`src/rtl/printer_pkg.sv`:
```
// Shared definitions for the office printer: user grant codes, engine states
// and the grant-code to one-hot completion mapping.
package printer_pkg;

  typedef logic [1:0] user_t;

  localparam user_t USER_NONE = 2'b00;
  localparam user_t USER_BOSS = 2'b01;
  localparam user_t USER_ENG  = 2'b10;
  localparam user_t USER_BOY  = 2'b11;

  typedef enum logic [1:0] {
    S_IDLE,
    S_WARMUP,
    S_PRINT,
    S_DONE
  } eng_state_t;

  function automatic logic [2:0] done_onehot(input user_t user);
    case (user)
      USER_BOSS: return 3'b001;
      USER_ENG:  return 3'b010;
      USER_BOY:  return 3'b100;
      default:   return 3'b000;
    endcase
  endfunction

endpackage

```
`src/rtl/printer_engine_if.sv`:
```
// Job/status bundle between the requester side and printer_engine.
// abort/aborted exist only when PRINTER_ABORT_EN is defined.
interface printer_engine_if #(
  parameter int PAGE_W = 8
);
  import printer_pkg::*;

  user_t             grant;
  logic [PAGE_W-1:0] job_pages;
  logic              busy;
  user_t             cur_user;
  logic [PAGE_W-1:0] pages_left;
  logic              page_tick;
  logic [2:0]        done;
  logic              job_err;
`ifdef PRINTER_ABORT_EN
  logic              abort;
  logic              aborted;

  modport master (
    output grant, job_pages, abort,
    input  busy, cur_user, pages_left, page_tick, done, job_err, aborted
  );
  modport slave (
    input  grant, job_pages, abort,
    output busy, cur_user, pages_left, page_tick, done, job_err, aborted
  );
`else
  modport master (
    output grant, job_pages,
    input  busy, cur_user, pages_left, page_tick, done, job_err
  );
  modport slave (
    input  grant, job_pages,
    output busy, cur_user, pages_left, page_tick, done, job_err
  );
`endif

endinterface

```
`src/rtl/printer_timer.sv`:
```
// 8-bit loadable down-counter shared by warm-up and page timing; holds at zero.
module printer_timer (
  input  logic       clk,
  input  logic       rst_n,
  input  logic       i_load,
  input  logic [7:0] i_load_val,
  output logic [7:0] o_count,
  output logic       o_zero
);

  logic [7:0] r_count;

  // NOTE: state is updated with non-blocking assignments so every flop samples
  // pre-edge values regardless of process ordering.
  always_ff @(posedge clk or negedge rst_n) begin
    if (!rst_n)                r_count <= 8'd0;
    else if (i_load)           r_count <= i_load_val;
    else if (r_count != 8'd0)  r_count <= r_count - 8'd1;
  end

  assign o_count = r_count;
  assign o_zero  = (r_count == 8'd0);

endmodule

```
`src/rtl/printer_engine.sv`:
```
// Printer engine: latches the granted job, times warm-up and pages, pulses done.
// Optional abort support is compiled in with PRINTER_ABORT_EN.
module printer_engine
  import printer_pkg::*;
#(
  parameter int PAGE_W   = 8,
  parameter int WARM_CYC = 4,
  parameter int PAGE_CYC = 8
) (
  input logic              clk,
  input logic              rst_n,
  printer_engine_if.slave  bus
);

  localparam logic [7:0]        WARM_LOAD = 8'(WARM_CYC - 1);
  localparam logic [7:0]        PAGE_LOAD = 8'(PAGE_CYC - 1);
  localparam logic              PAGE_ONE  = 1'(PAGE_CYC == 1);
  localparam logic [PAGE_W-1:0] ONE_PAGE  = PAGE_W'(1);

  eng_state_t        r_state, w_next_state;
  user_t             r_cur_user, w_next_user;
  logic [PAGE_W-1:0] r_pages_left, w_next_pages;
  logic              r_busy, r_page_tick, r_job_err, r_aborted;
  logic [2:0]        r_done;
  logic              w_next_tick, w_next_job_err, w_next_aborted;
  logic [2:0]        w_next_done;
  logic              w_tmr_load, w_tmr_zero, w_abort;
  logic [7:0]        w_tmr_val, w_tmr_count;

`ifdef PRINTER_ABORT_EN
  assign w_abort     = bus.abort;
  assign bus.aborted = r_aborted;
`else
  assign w_abort = 1'b0;
`endif

  printer_timer u_timer (
    .clk        (clk),
    .rst_n      (rst_n),
    .i_load     (w_tmr_load),
    .i_load_val (w_tmr_val),
    .o_count    (w_tmr_count),
    .o_zero     (w_tmr_zero)
  );

  // page_tick and the page decrement are issued on the edge where the timer
  // reaches zero, so the tick is visible during the last cycle of the page.
  always_comb begin
    // NOTE: every output of this block gets a default first so no path leaves
    // a value unassigned, which would otherwise infer a latch.
    w_next_state   = r_state;
    w_next_user    = r_cur_user;
    w_next_pages   = r_pages_left;
    w_next_tick    = 1'b0;
    w_next_done    = 3'b000;
    w_next_job_err = 1'b0;
    w_next_aborted = 1'b0;
    w_tmr_load     = 1'b0;
    w_tmr_val      = PAGE_LOAD;

    case (r_state)
      S_IDLE: begin
        w_next_user = USER_NONE;
        if (bus.grant != USER_NONE) begin
          if (bus.job_pages != '0) begin
            w_next_state = S_WARMUP;
            w_next_user  = bus.grant;
            w_next_pages = bus.job_pages;
            w_tmr_load   = 1'b1;
            w_tmr_val    = WARM_LOAD;
          end else begin
            w_next_job_err = 1'b1;
          end
        end
      end
      S_WARMUP, S_PRINT: begin
        if (w_abort) begin
          w_next_state   = S_IDLE;
          w_next_user    = USER_NONE;
          w_next_pages   = '0;
          w_next_aborted = 1'b1;
        end else if (w_tmr_zero) begin
          if (r_state == S_PRINT && r_pages_left == '0) begin
            w_next_state = S_DONE;
            w_next_done  = done_onehot(r_cur_user);
          end else begin
            w_next_state = S_PRINT;
            w_tmr_load   = 1'b1;
            if (PAGE_ONE) begin
              w_next_tick  = 1'b1;
              w_next_pages = r_pages_left - ONE_PAGE;
            end
          end
        end else if (r_state == S_PRINT && w_tmr_count == 8'd1) begin
          w_next_tick  = 1'b1;
          w_next_pages = r_pages_left - ONE_PAGE;
        end
      end
      S_DONE: begin
        w_next_state = S_IDLE;
        w_next_user  = USER_NONE;
        w_next_pages = '0;
      end
      default: w_next_state = S_IDLE;
    endcase
  end

  always_ff @(posedge clk or negedge rst_n) begin
    if (!rst_n) begin
      r_state      <= S_IDLE;
      r_cur_user   <= USER_NONE;
      r_pages_left <= '0;
      r_busy       <= 1'b0;
      r_page_tick  <= 1'b0;
      r_done       <= 3'b000;
      r_job_err    <= 1'b0;
      r_aborted    <= 1'b0;
    end else begin
      r_state      <= w_next_state;
      r_cur_user   <= w_next_user;
      r_pages_left <= w_next_pages;
      r_busy       <= (w_next_state != S_IDLE);
      r_page_tick  <= w_next_tick;
      r_done       <= w_next_done;
      r_job_err    <= w_next_job_err;
      r_aborted    <= w_next_aborted;
    end
  end

  assign bus.busy       = r_busy;
  assign bus.cur_user   = r_cur_user;
  assign bus.pages_left = r_pages_left;
  assign bus.page_tick  = r_page_tick;
  assign bus.done       = r_done;
  assign bus.job_err    = r_job_err;

endmodule

```
`src/flat_wrapper.sv`:
```
// flat-port wrapper written by rule: the top's interface ports become plain ports
module printer_engine_flat import printer_pkg::*;
#(
  parameter int PAGE_W   = 8,
  parameter int WARM_CYC = 4,
  parameter int PAGE_CYC = 8
)
  (clk, rst_n, bus_grant, bus_job_pages, bus_busy, bus_cur_user, bus_pages_left, bus_page_tick, bus_done, bus_job_err);
  printer_engine_if #(.PAGE_W(PAGE_W)) bus_i ();
  input logic clk;
  input logic rst_n;
  input wire logic [$bits(bus_i.grant)-1:0] bus_grant;
  input wire logic [$bits(bus_i.job_pages)-1:0] bus_job_pages;
  output wire logic [$bits(bus_i.busy)-1:0] bus_busy;
  output wire logic [$bits(bus_i.cur_user)-1:0] bus_cur_user;
  output wire logic [$bits(bus_i.pages_left)-1:0] bus_pages_left;
  output wire logic [$bits(bus_i.page_tick)-1:0] bus_page_tick;
  output wire logic [$bits(bus_i.done)-1:0] bus_done;
  output wire logic [$bits(bus_i.job_err)-1:0] bus_job_err;
  assign bus_i.grant = bus_grant;
  assign bus_i.job_pages = bus_job_pages;
  assign bus_busy = bus_i.busy;
  assign bus_cur_user = bus_i.cur_user;
  assign bus_pages_left = bus_i.pages_left;
  assign bus_page_tick = bus_i.page_tick;
  assign bus_done = bus_i.done;
  assign bus_job_err = bus_i.job_err;
  printer_engine #(.PAGE_W(PAGE_W), .WARM_CYC(WARM_CYC), .PAGE_CYC(PAGE_CYC)) u_core (.clk(clk), .rst_n(rst_n), .bus(bus_i));
endmodule
```
`config.mk`:
```
export PLATFORM = asap7
export DESIGN_NAME = printer_engine_flat
export DESIGN_NICKNAME = d
export VERILOG_FILES = /design/src/rtl/printer_pkg.sv /design/src/rtl/printer_engine_if.sv /design/src/rtl/printer_timer.sv /design/src/rtl/printer_engine.sv /design/src/flat_wrapper.sv
export SDC_FILE = /design/constraint.sdc
export NUM_CORES = 1
export LEC_CHECK = 0
export BUFFER_PORTS_ARGS = -buffer_cell BUFx2_ASAP7_75t_R
export CORE_MARGIN = 1
export CORE_UTILIZATION = 55
export CORNER = TC
export CTS_CLUSTER_DIAMETER = 8
export DETAILED_ROUTE_END_ITERATION = 10
export MAX_ROUTING_LAYER = M5
export PLACE_DENSITY = 0.88
export SKIP_LAST_GASP = 1
export SLEW_MARGIN = 20
export SYNTH_ARGS = -nofsm -noshare
export SYNTH_HDL_FRONTEND = slang
export SYNTH_SLANG_ARGS = --single-unit
```
`constraint.sdc`:
```
# times in ps, capacitances in fF
create_clock -name clk -period 387 [get_ports clk]
set_input_delay 116.1 -clock clk [delete_from_list [all_inputs] [get_ports clk]]
set_output_delay 116.1 -clock clk [all_outputs]
set_load 0.5 [all_outputs]
```
==> results of run 1 <==
cell usage after synthesis (3+ instances only):
library cell  instances  share of area
AO22x2                3          0.020
NOR2x1                4          0.016
AND2x2               10          0.040
OA21x2                7          0.033
XNOR2x2               3          0.022
AOI21x1               3          0.016
AO32x1                7          0.038
OAI21x1               5          0.027
AND4x1                3          0.014
AO21x1               15          0.060
INVx1                23          0.046
NAND2x1               6          0.024
AND3x1               10          0.040
DFFASRHQNx1          26           0.45
metal layers:
| layer | track usage | vias to the layer above |
|---|---|---|
| M6 | - | 0 |
| M4 | 0.0219 | 25 |
| M2 | 0.147 | 842 |
| M3 | 0.157 | 115 |
| M1 | - | 600 |
| M5 | 0.0262 | 0 |
| M7 | - | - |
stage by stage:
stage / hold WS (ps) / std cells / setup slack (ps)
after global routing: 59.1 / 246 / 55.9
after global placement: 55.8 / 242 / 49.2
after detailed placement: 57.9 / 242 / 47.1
after CTS: 55.9 / 246 / 66.4
after floorplan: 54.0 / 173 / 75.7
final: 55.9 / 246 / 61.3
state kept, by name, summed over array words and instances, names as in the netlist:
name / count
u_core.bus.busy: 1
u_core.bus.cur_user: 2
u_core.bus.done: 3
u_core.bus.job_err: 1
u_core.bus.page_tick: 1
u_core.bus.pages_left: 8
u_core.r_state: 2
u_core.u_timer.o_count: 8
cells by family (layout without fill, tap and decap cells):
kind of cell    after synthesis  after routing  synth area share
compound gates               46             46             0.238
simple gates                 45             45             0.211
flops                        26             26             0.453
buf+inv                      26             55            0.0664
xor+xnor                      4              4            0.0295
other cells                   1             26           0.00201
power groups by stage:
stage / Sequential (mW) / Combinational (mW) / Clock, mW
floorplan: 0.137 / 0.241 / 0
global placement: 0.145 / 0.264 / 0
global route: 0.147 / 0.281 / 0.0422
detailed placement: 0.147 / 0.268 / 0
finish: 0.144 / 0.270 / 0.0389
CTS: 0.144 / 0.269 / 0.0399
area by class of cell:
cell class	instances	area, um^2	share of cell area
clock buffer	4	0.394	0.0151
inverter	23	1.01	0.0385
multi-input combinational	95	10.4	0.398
sequential	26	9.86	0.377
tap	44	1.28	0.0491
tie	26	1.14	0.0435
timing repair buffer	28	2.06	0.0787
worst max-delay path by stage:
stage,startpoint,end,slack [ps],cells after the start
2_1_floorplan,bus_job_pages[3],u_core.bus.pages_left[1],76,6
3_3_place_gp,bus_job_pages[3],u_core.bus.pages_left[0],49,6
3_5_place_dp,bus_job_pages[3],u_core.bus.pages_left[0],47,6
4_1_cts,u_core.r_state[0],u_core.bus.pages_left[0],66,5
5_1_grt,u_core.r_state[0],u_core.bus.pages_left[0],56,5
6_report,u_core.r_state[0],u_core.bus.pages_left[0],61,5
placed cells by master (no fill, tap or decap), drive strengths merged, types with 3 or more instances in the layout:
cell / instances
AND2: 11
AND3: 10
AND4: 5
AO21: 15
AO22: 5
AO32: 7
AOI21: 3
BUF: 32
DFFASRHQN: 26
INV: 23
NAND2: 7
NOR2: 4
OA21: 7
OAI21: 5
OR2: 3
TIEHI: 26
XNOR2: 3
==> results.yml, run 1 <==
timing:
  maxSlewHeadroom: 0.655
  tns_ps: 0
  min_period_over_period: 0.842
  rsz0062_at_grt: "no"
  maxSlewViolCount: 0
  max_freq_mhz: 3070
  hold_viol: 0
  post-route-min-period_ps: 326
  clock_skew_ps: 4.51
  setup_viol: 0
  worstMarginPinSlew_ps: 110
floorplanning:
  core-area_um2: 36.9
  die_area_um2: 68.7
  fp-row-count: 22
  fp.dieW_um: 8.29
  dieHeight_um: 8.29
  io-pin-count: 28
  start_util: 0.589
setup_path:
  rrSetupSlack_ps: 61
  worstPathMaxFanout: 15
  timing.rr.end: "u_core.bus.pages_left[0]"
  crit_type: "register to register"
  r2r-start: "u_core.r_state[0]"
  slowest_delay_ps: 110
  cp_top_family: "flip-flops"
  required_ps: 422
  reg2reg_depth: 5
  path_buf_inv: 1
  arrival_ps: 360
  crit_path_start_kind: "register"
  crit_path_cell_trace: "INVx1 -> NAND2x1 -> OA221x2 -> OR2x4 -> OA21x2"
  critPathSlowestCell: "DFFASRHQNx1"
  endpoint_kind: "register"
power:
  comb_power_share: 0.596
  power.share.clock: 0.086
  switchingPower_mw: 0.195
  p_int_mw: 0.259
  seq_power_share: 0.318
  switching_share: 0.429
  p_leak_nw: 17.1
  powerDensity_nw_per_um2: 17400
  vdd_drop_max_mv: 5.15
  finalPower_mw: 0.454
layout:
  areaGrowthSynthToFinish_pct: 20.2
  nFillCells: 190
  n_antenna_cell: 0
  final_util: 0.708
  nets: 215
  drive_gt1_frac: 0.327
  fin_area_um2: 26.1
drt:
  top_layer: "M5"
  ant_nets: 0
  wl_m4_um: 41
  firstDrtPassIters: 2
  drtIter0Drc: 68
  m3WireLength_um: 206
  route.detailed.drc: 0
  vias: 1582
  via_per_inst: 6.43
  drt-total-wl_um: 394
  wl_m2_um: 127
  routedWlPerCell_um: 1.60
clock_tree:
  cts_setup_buffers: 0
  cts_max_level: 1
  cts_tree: "built"
  clk_latency_ps: 49
  cts-hold-fix-buffers: 0
  cts_resized: 0
  clk_path_buf_depth: 2
  path_clk_slew_ps: 41
  numCtsBuffers: 3
  cts-root-buf: "BUFx2"
  clock_sinks: 26
global_routing:
  grt_pass1_vias: 1459
  grt_pass1_wl_um: 640
  grt_max_degree: 27
  overflow: 0
  grtUsageTotal: 0.0944
job:
  maxCapViolations: 0
placement:
  port-buffer-count: 27
  hpwl_um: 313
  gp_congestion: 0.547
  placed_area_um2: 25.7
synth:
  async_reset_ff_frac: 1.00
  synth.distinct_cells: 33
  netlist_instances: 148
  ys.flop_type: "DFFASRHQNx1"
  synth-seq-cells: 26
  yosys_warnings: 1
  syn_area_um2: 21.7
  synth_area_per_cell_um2: 0.147
  seq_area_frac_synth: 0.453
run_status:
  status: "finished clean"
min_path:
  hp-class: "register to register"
  min_path_cells: 1
  worstHoldStart: "u_core.u_timer.o_count[7]"
  hold_end: "u_core.u_timer.o_count[7]"
(Power assumes the default switching activity.)
==> run 2: changes to the inputs <==
Clock period 387 ps to 320 ps, I/O delays scaled along.
==> results.yml, run 2 (synthesis results as in run 1) <==
drt:
  ant_nets: 0
  vias: 1595
  wl_m4_um: 35
  routedWlPerCell_um: 1.53
  drt-total-wl_um: 380
  firstDrtPassIters: 3
  m3WireLength_um: 199
  drtIter0Drc: 26
  route.detailed.drc: 0
  via_per_inst: 6.41
  wl_m2_um: 124
placement:
  port-buffer-count: 27
  post-place-ws_ps: 4.54
  hpwl_um: 305
  gp_congestion: 0.564
layout:
  final_util: 0.713
  nets: 218
  areaGrowthSynthToFinish_pct: 20.9
  drive_gt1_frac: 0.337
  mostFrequentLayoutCells: "30 x BUFx2, 26 x DFFASRHQNx1, 26 x TIEHIx1"
  nFillCells: 213
  multiInputGateArea_um2: 10.4
  n_antenna_cell: 0
  final_common_cell: "BUFx2"
  regArea_um2: 9.86
setup_path:
  r2r-start: "u_core.u_timer.o_count[4]"
  endpoint_kind: "register"
  arrival_ps: 340
  crit_type: "register to register"
  worstPathMaxFanout: 15
  crit_path_start_kind: "register"
  required_ps: 356
  startpoint: "u_core.u_timer.o_count[4]"
clock_tree:
  cts-root-buf: "BUFx2"
  cts-hold-fix-buffers: 0
  cts_resized: 0
  path_clk_slew_ps: 44
  clock_sinks: 26
  numCtsBuffers: 3
  clk_path_buf_depth: 2
  clk_latency_ps: 51
  cts_tree: "built"
  cts_setup_buffers: 0
  cts_max_level: 1
timing:
  tns_ps: 0
  min_period_over_period: 0.950
  hold_viol: 0
  rsz0062_at_grt: "no"
  clock_skew_ps: 5.73
  max_freq_mhz: 3290
  maxSlewViolCount: 0
  setup_viol: 0
  maxSlewHeadroom: 0.647
  post-route-min-period_ps: 304
  worstMarginPinSlew_ps: 113
  fin_ws_ps: 15.9
global_routing:
  overflow: 0
  grt_pass1_wl_um: 662
  grtUsageTotal: 0.0972
  grt_pass1_vias: 1480
  grt_max_degree: 27
floorplanning:
  core-area_um2: 36.9
  io-pin-count: 28
  fp.dieW_um: 8.29
  dieHeight_um: 8.29
  fp-row-count: 22
  start_util: 0.589
  die_area_um2: 68.7
power:
  p_leak_nw: 17.3
  seq_power_share: 0.304
  comb_power_share: 0.623
  powerDensity_nw_per_um2: 20700
  p_int_mw: 0.308
  switchingPower_mw: 0.236
  switching_share: 0.433
  power.share.clock: 0.073
  vdd_drop_max_mv: 5.64
run_status:
  status: "finished clean"
job:
  maxCapViolations: 0
min_path:
  hp-class: "input port to async pin"
[run 2: cell count changes in the layout (fill, tap and decap cells not counted)]
cell	previous run	this run
BUFx3	1	4
INVx3	0	1
BUFx8	1	0
[run 2: area by class of cell]
class | instances | share of cell area
Multi-Input combinational cell | 95 | 0.395
Sequential cell | 26 | 0.375
Tie cell | 26 | 0.0433
Clock buffer | 3 | 0.00832
Tap cell | 44 | 0.0488
Timing Repair Buffer | 31 | 0.0882
Clock inverter | 1 | 0.00277
Inverter | 23 | 0.0383
[run 2: final timing paths]
check / slack (ps) / to / cells past startpoint
max: 16 / u_core.bus.pages_left[0] / 5
min: 52 / u_core.bus.pages_left[4] / 1
max reg2reg: 16 / u_core.bus.pages_left[0] / 5
min reg2reg: 54 / u_core.u_timer.o_count[7] / 1
max in group asynchronous: 236 / u_core.bus.pages_left[6] / 1
min in group clk: 54 / u_core.u_timer.o_count[7] / 1
[run 2: power groups by stage]
| stage | clock (mW) | combinational [mW] | sequential (mW) |
|---|---|---|---|
| CTS | 0.0409 | 0.338 | 0.165 |
| global placement | 0 | 0.332 | 0.167 |
| detailed placement | 0 | 0.336 | 0.169 |
| floorplan | 0 | 0.292 | 0.166 |
| global route | 0.0439 | 0.354 | 0.168 |
| finish | 0.0397 | 0.339 | 0.165 |
[run 2: critical path, stage by stage (launching register included)]
cell and delay, ps:
DFFASRHQNx1 79, AND4x2 49, AND5x2 46, OA221x2 51
OR2x4 40, OA21x2 21
[run 2: stage by stage]
stage	hold WS [ps]	power, mW	cells	cell area (um^2)
global route	52.7	0.566	249	26.3
global placement	56.1	0.500	245	26.0
detailed placement	56.6	0.505	245	26.0
finish	51.9	0.544	249	26.3
CTS	53.3	0.544	249	26.3
floorplan	54.0	0.458	173	22.8
[run 2: routing by layer]
metal,global-route usage,share of wire,up-vias
M2,0.157,0.33,861
M4,0.0195,0.092,24
M3,0.158,0.52,104
M1,-,-,606
M7,-,0,-
M6,-,0,0
M5,0.0281,0.055,0
==> run 3: changes to the inputs <==
Settings changed: CORE_ASPECT_RATIO set to 1.5, CORE_UTILIZATION 55 to 43, PLACE_DENSITY 0.88 to 0.74.
==> results.yml, run 3 (synthesis results as in run 1) <==
setup_path:
  arrival_ps: 342
  crit_type: "register to register"
  crit_path_start_kind: "register"
  slowest_delay_ps: 79
  critPathSlowestCell: "DFFASRHQNx1"
  crit_path_cell_trace: "AND4x2 -> AND5x2 -> OA221x2 -> OR2x4 -> OA21x2"
  endpoint_kind: "register"
  cp_top_family: "simple AND/OR/NAND/NOR gates"
  worstPathMaxFanout: 15
  path_buf_inv: 0
  required_ps: 361
timing:
  worst_hold_slack_ps: 53.2
  worstMarginPinSlew_ps: 114
  rsz0062_at_grt: "no"
  post-route-min-period_ps: 301
  maxSlewViolCount: 0
  clock_skew_ps: 5.00
  hold_viol: 0
  max_freq_mhz: 3330
  min_period_over_period: 0.939
  setup_viol: 0
  maxSlewHeadroom: 0.645
  tns_ps: 0
drt:
  drtIter0Drc: 12
  route.detailed.drc: 0
  ant_nets: 0
  routedWlPerCell_um: 1.49
  vias: 1563
  firstDrtPassIters: 3
  via_per_inst: 5.88
  drt-total-wl_um: 397
layout:
  drive_gt1_frac: 0.333
  areaGrowthSynthToFinish_pct: 22.9
  regArea_um2: 9.86
  mostFrequentLayoutCells: "30 x BUFx2, 26 x DFFASRHQNx1, 26 x TIEHIx1"
  n_antenna_cell: 0
  nFillCells: 289
  nets: 217
  fin_area_um2: 26.7
  final_common_cell: "BUFx2"
  multiInputGateArea_um2: 10.4
min_path:
  hp-class: "input port to async pin"
global_routing:
  overflow: 0
  grtUsageTotal: 0.0811
  grt_pass1_wl_um: 667
  grt_max_degree: 27
  grt_pass1_vias: 1485
clock_tree:
  clock_sinks: 26
  cts-root-buf: "BUFx2"
  clk_path_buf_depth: 2
  cts_tree: "built"
  numCtsBuffers: 3
  cts_setup_buffers: 0
  clk_latency_ps: 51
  cts-hold-fix-buffers: 0
  cts_resized: 0
  path_clk_slew_ps: 45
  cts_max_level: 1
power:
  vdd_drop_max_mv: 10.2
  powerDensity_nw_per_um2: 20400
  p_leak_nw: 17.2
  finalPower_mw: 0.544
placement:
  placed_area_um2: 26.4
  port-buffer-count: 27
  hpwl_um: 313
  gp_congestion: 0.517
floorplanning:
  fp-row-count: 31
  dieHeight_um: 10.7
  die_area_um2: 83.6
  core-area_um2: 48.4
  io-pin-count: 28
  fp.dieW_um: 7.81
  start_util: 0.450
job:
  maxCapViolations: 0
run_status:
  status: "finished clean"
run 3: path summary, 6_finish.rpt:
check / start / depth (start not counted) / slack (ps) / endpoint
max: u_core.u_timer.o_count[4] / 5 / 19 / u_core.bus.pages_left[0]
min: rst_n / 1 / 53 / u_core.bus.pages_left[1]
max reg2reg: u_core.u_timer.o_count[4] / 5 / 19 / u_core.bus.pages_left[0]
min reg2reg: u_core.u_timer.o_count[7] / 1 / 54 / u_core.u_timer.o_count[7]
max in group asynchronous: rst_n / 1 / 237 / u_core.u_timer.o_count[7]
min in group clk: u_core.u_timer.o_count[7] / 1 / 54 / u_core.u_timer.o_count[7]
run 3: report_power, final:
part	switching (mW)	internal [mW]	total, mW
registers	0.0343	0.132	0.166
logic	0.172	0.165	0.338
clock network	0.0295	0.0111	0.0407
total	0.236	0.308	0.544
run 3: final cells by class:
type,count,area share
multi-input combinational,95,0.389
sequential,26,0.369
timing repair buffer,30,0.0835
tap,62,0.0676
tie,26,0.0426
inverter,23,0.0376
clock buffer,3,0.00818
clock inverter,1,0.00273
run 3: per-stage QoR:
step / worst slack (ps) / utilization / cells
after floorplan: 28.8 / - / 173
after global placement: -1.65 / 0.547 / 262
after detailed placement: -3.34 / 0.547 / 262
after CTS: 20.4 / 0.553 / 266
after global routing: 14.9 / 0.553 / 266
final: 19.4 / 0.553 / 266
run 3: per-layer routing:
metal | vias up | global-route usage | wire length (um)
M1 | 604 | - | -
M2 | 877 | 0.115 | 124
M3 | 67 | 0.148 | 230
M4 | 15 | 0.0169 | 31
M5 | 0 | 0.0178 | 10
M6 | 0 | - | 0
M7 | - | - | 0
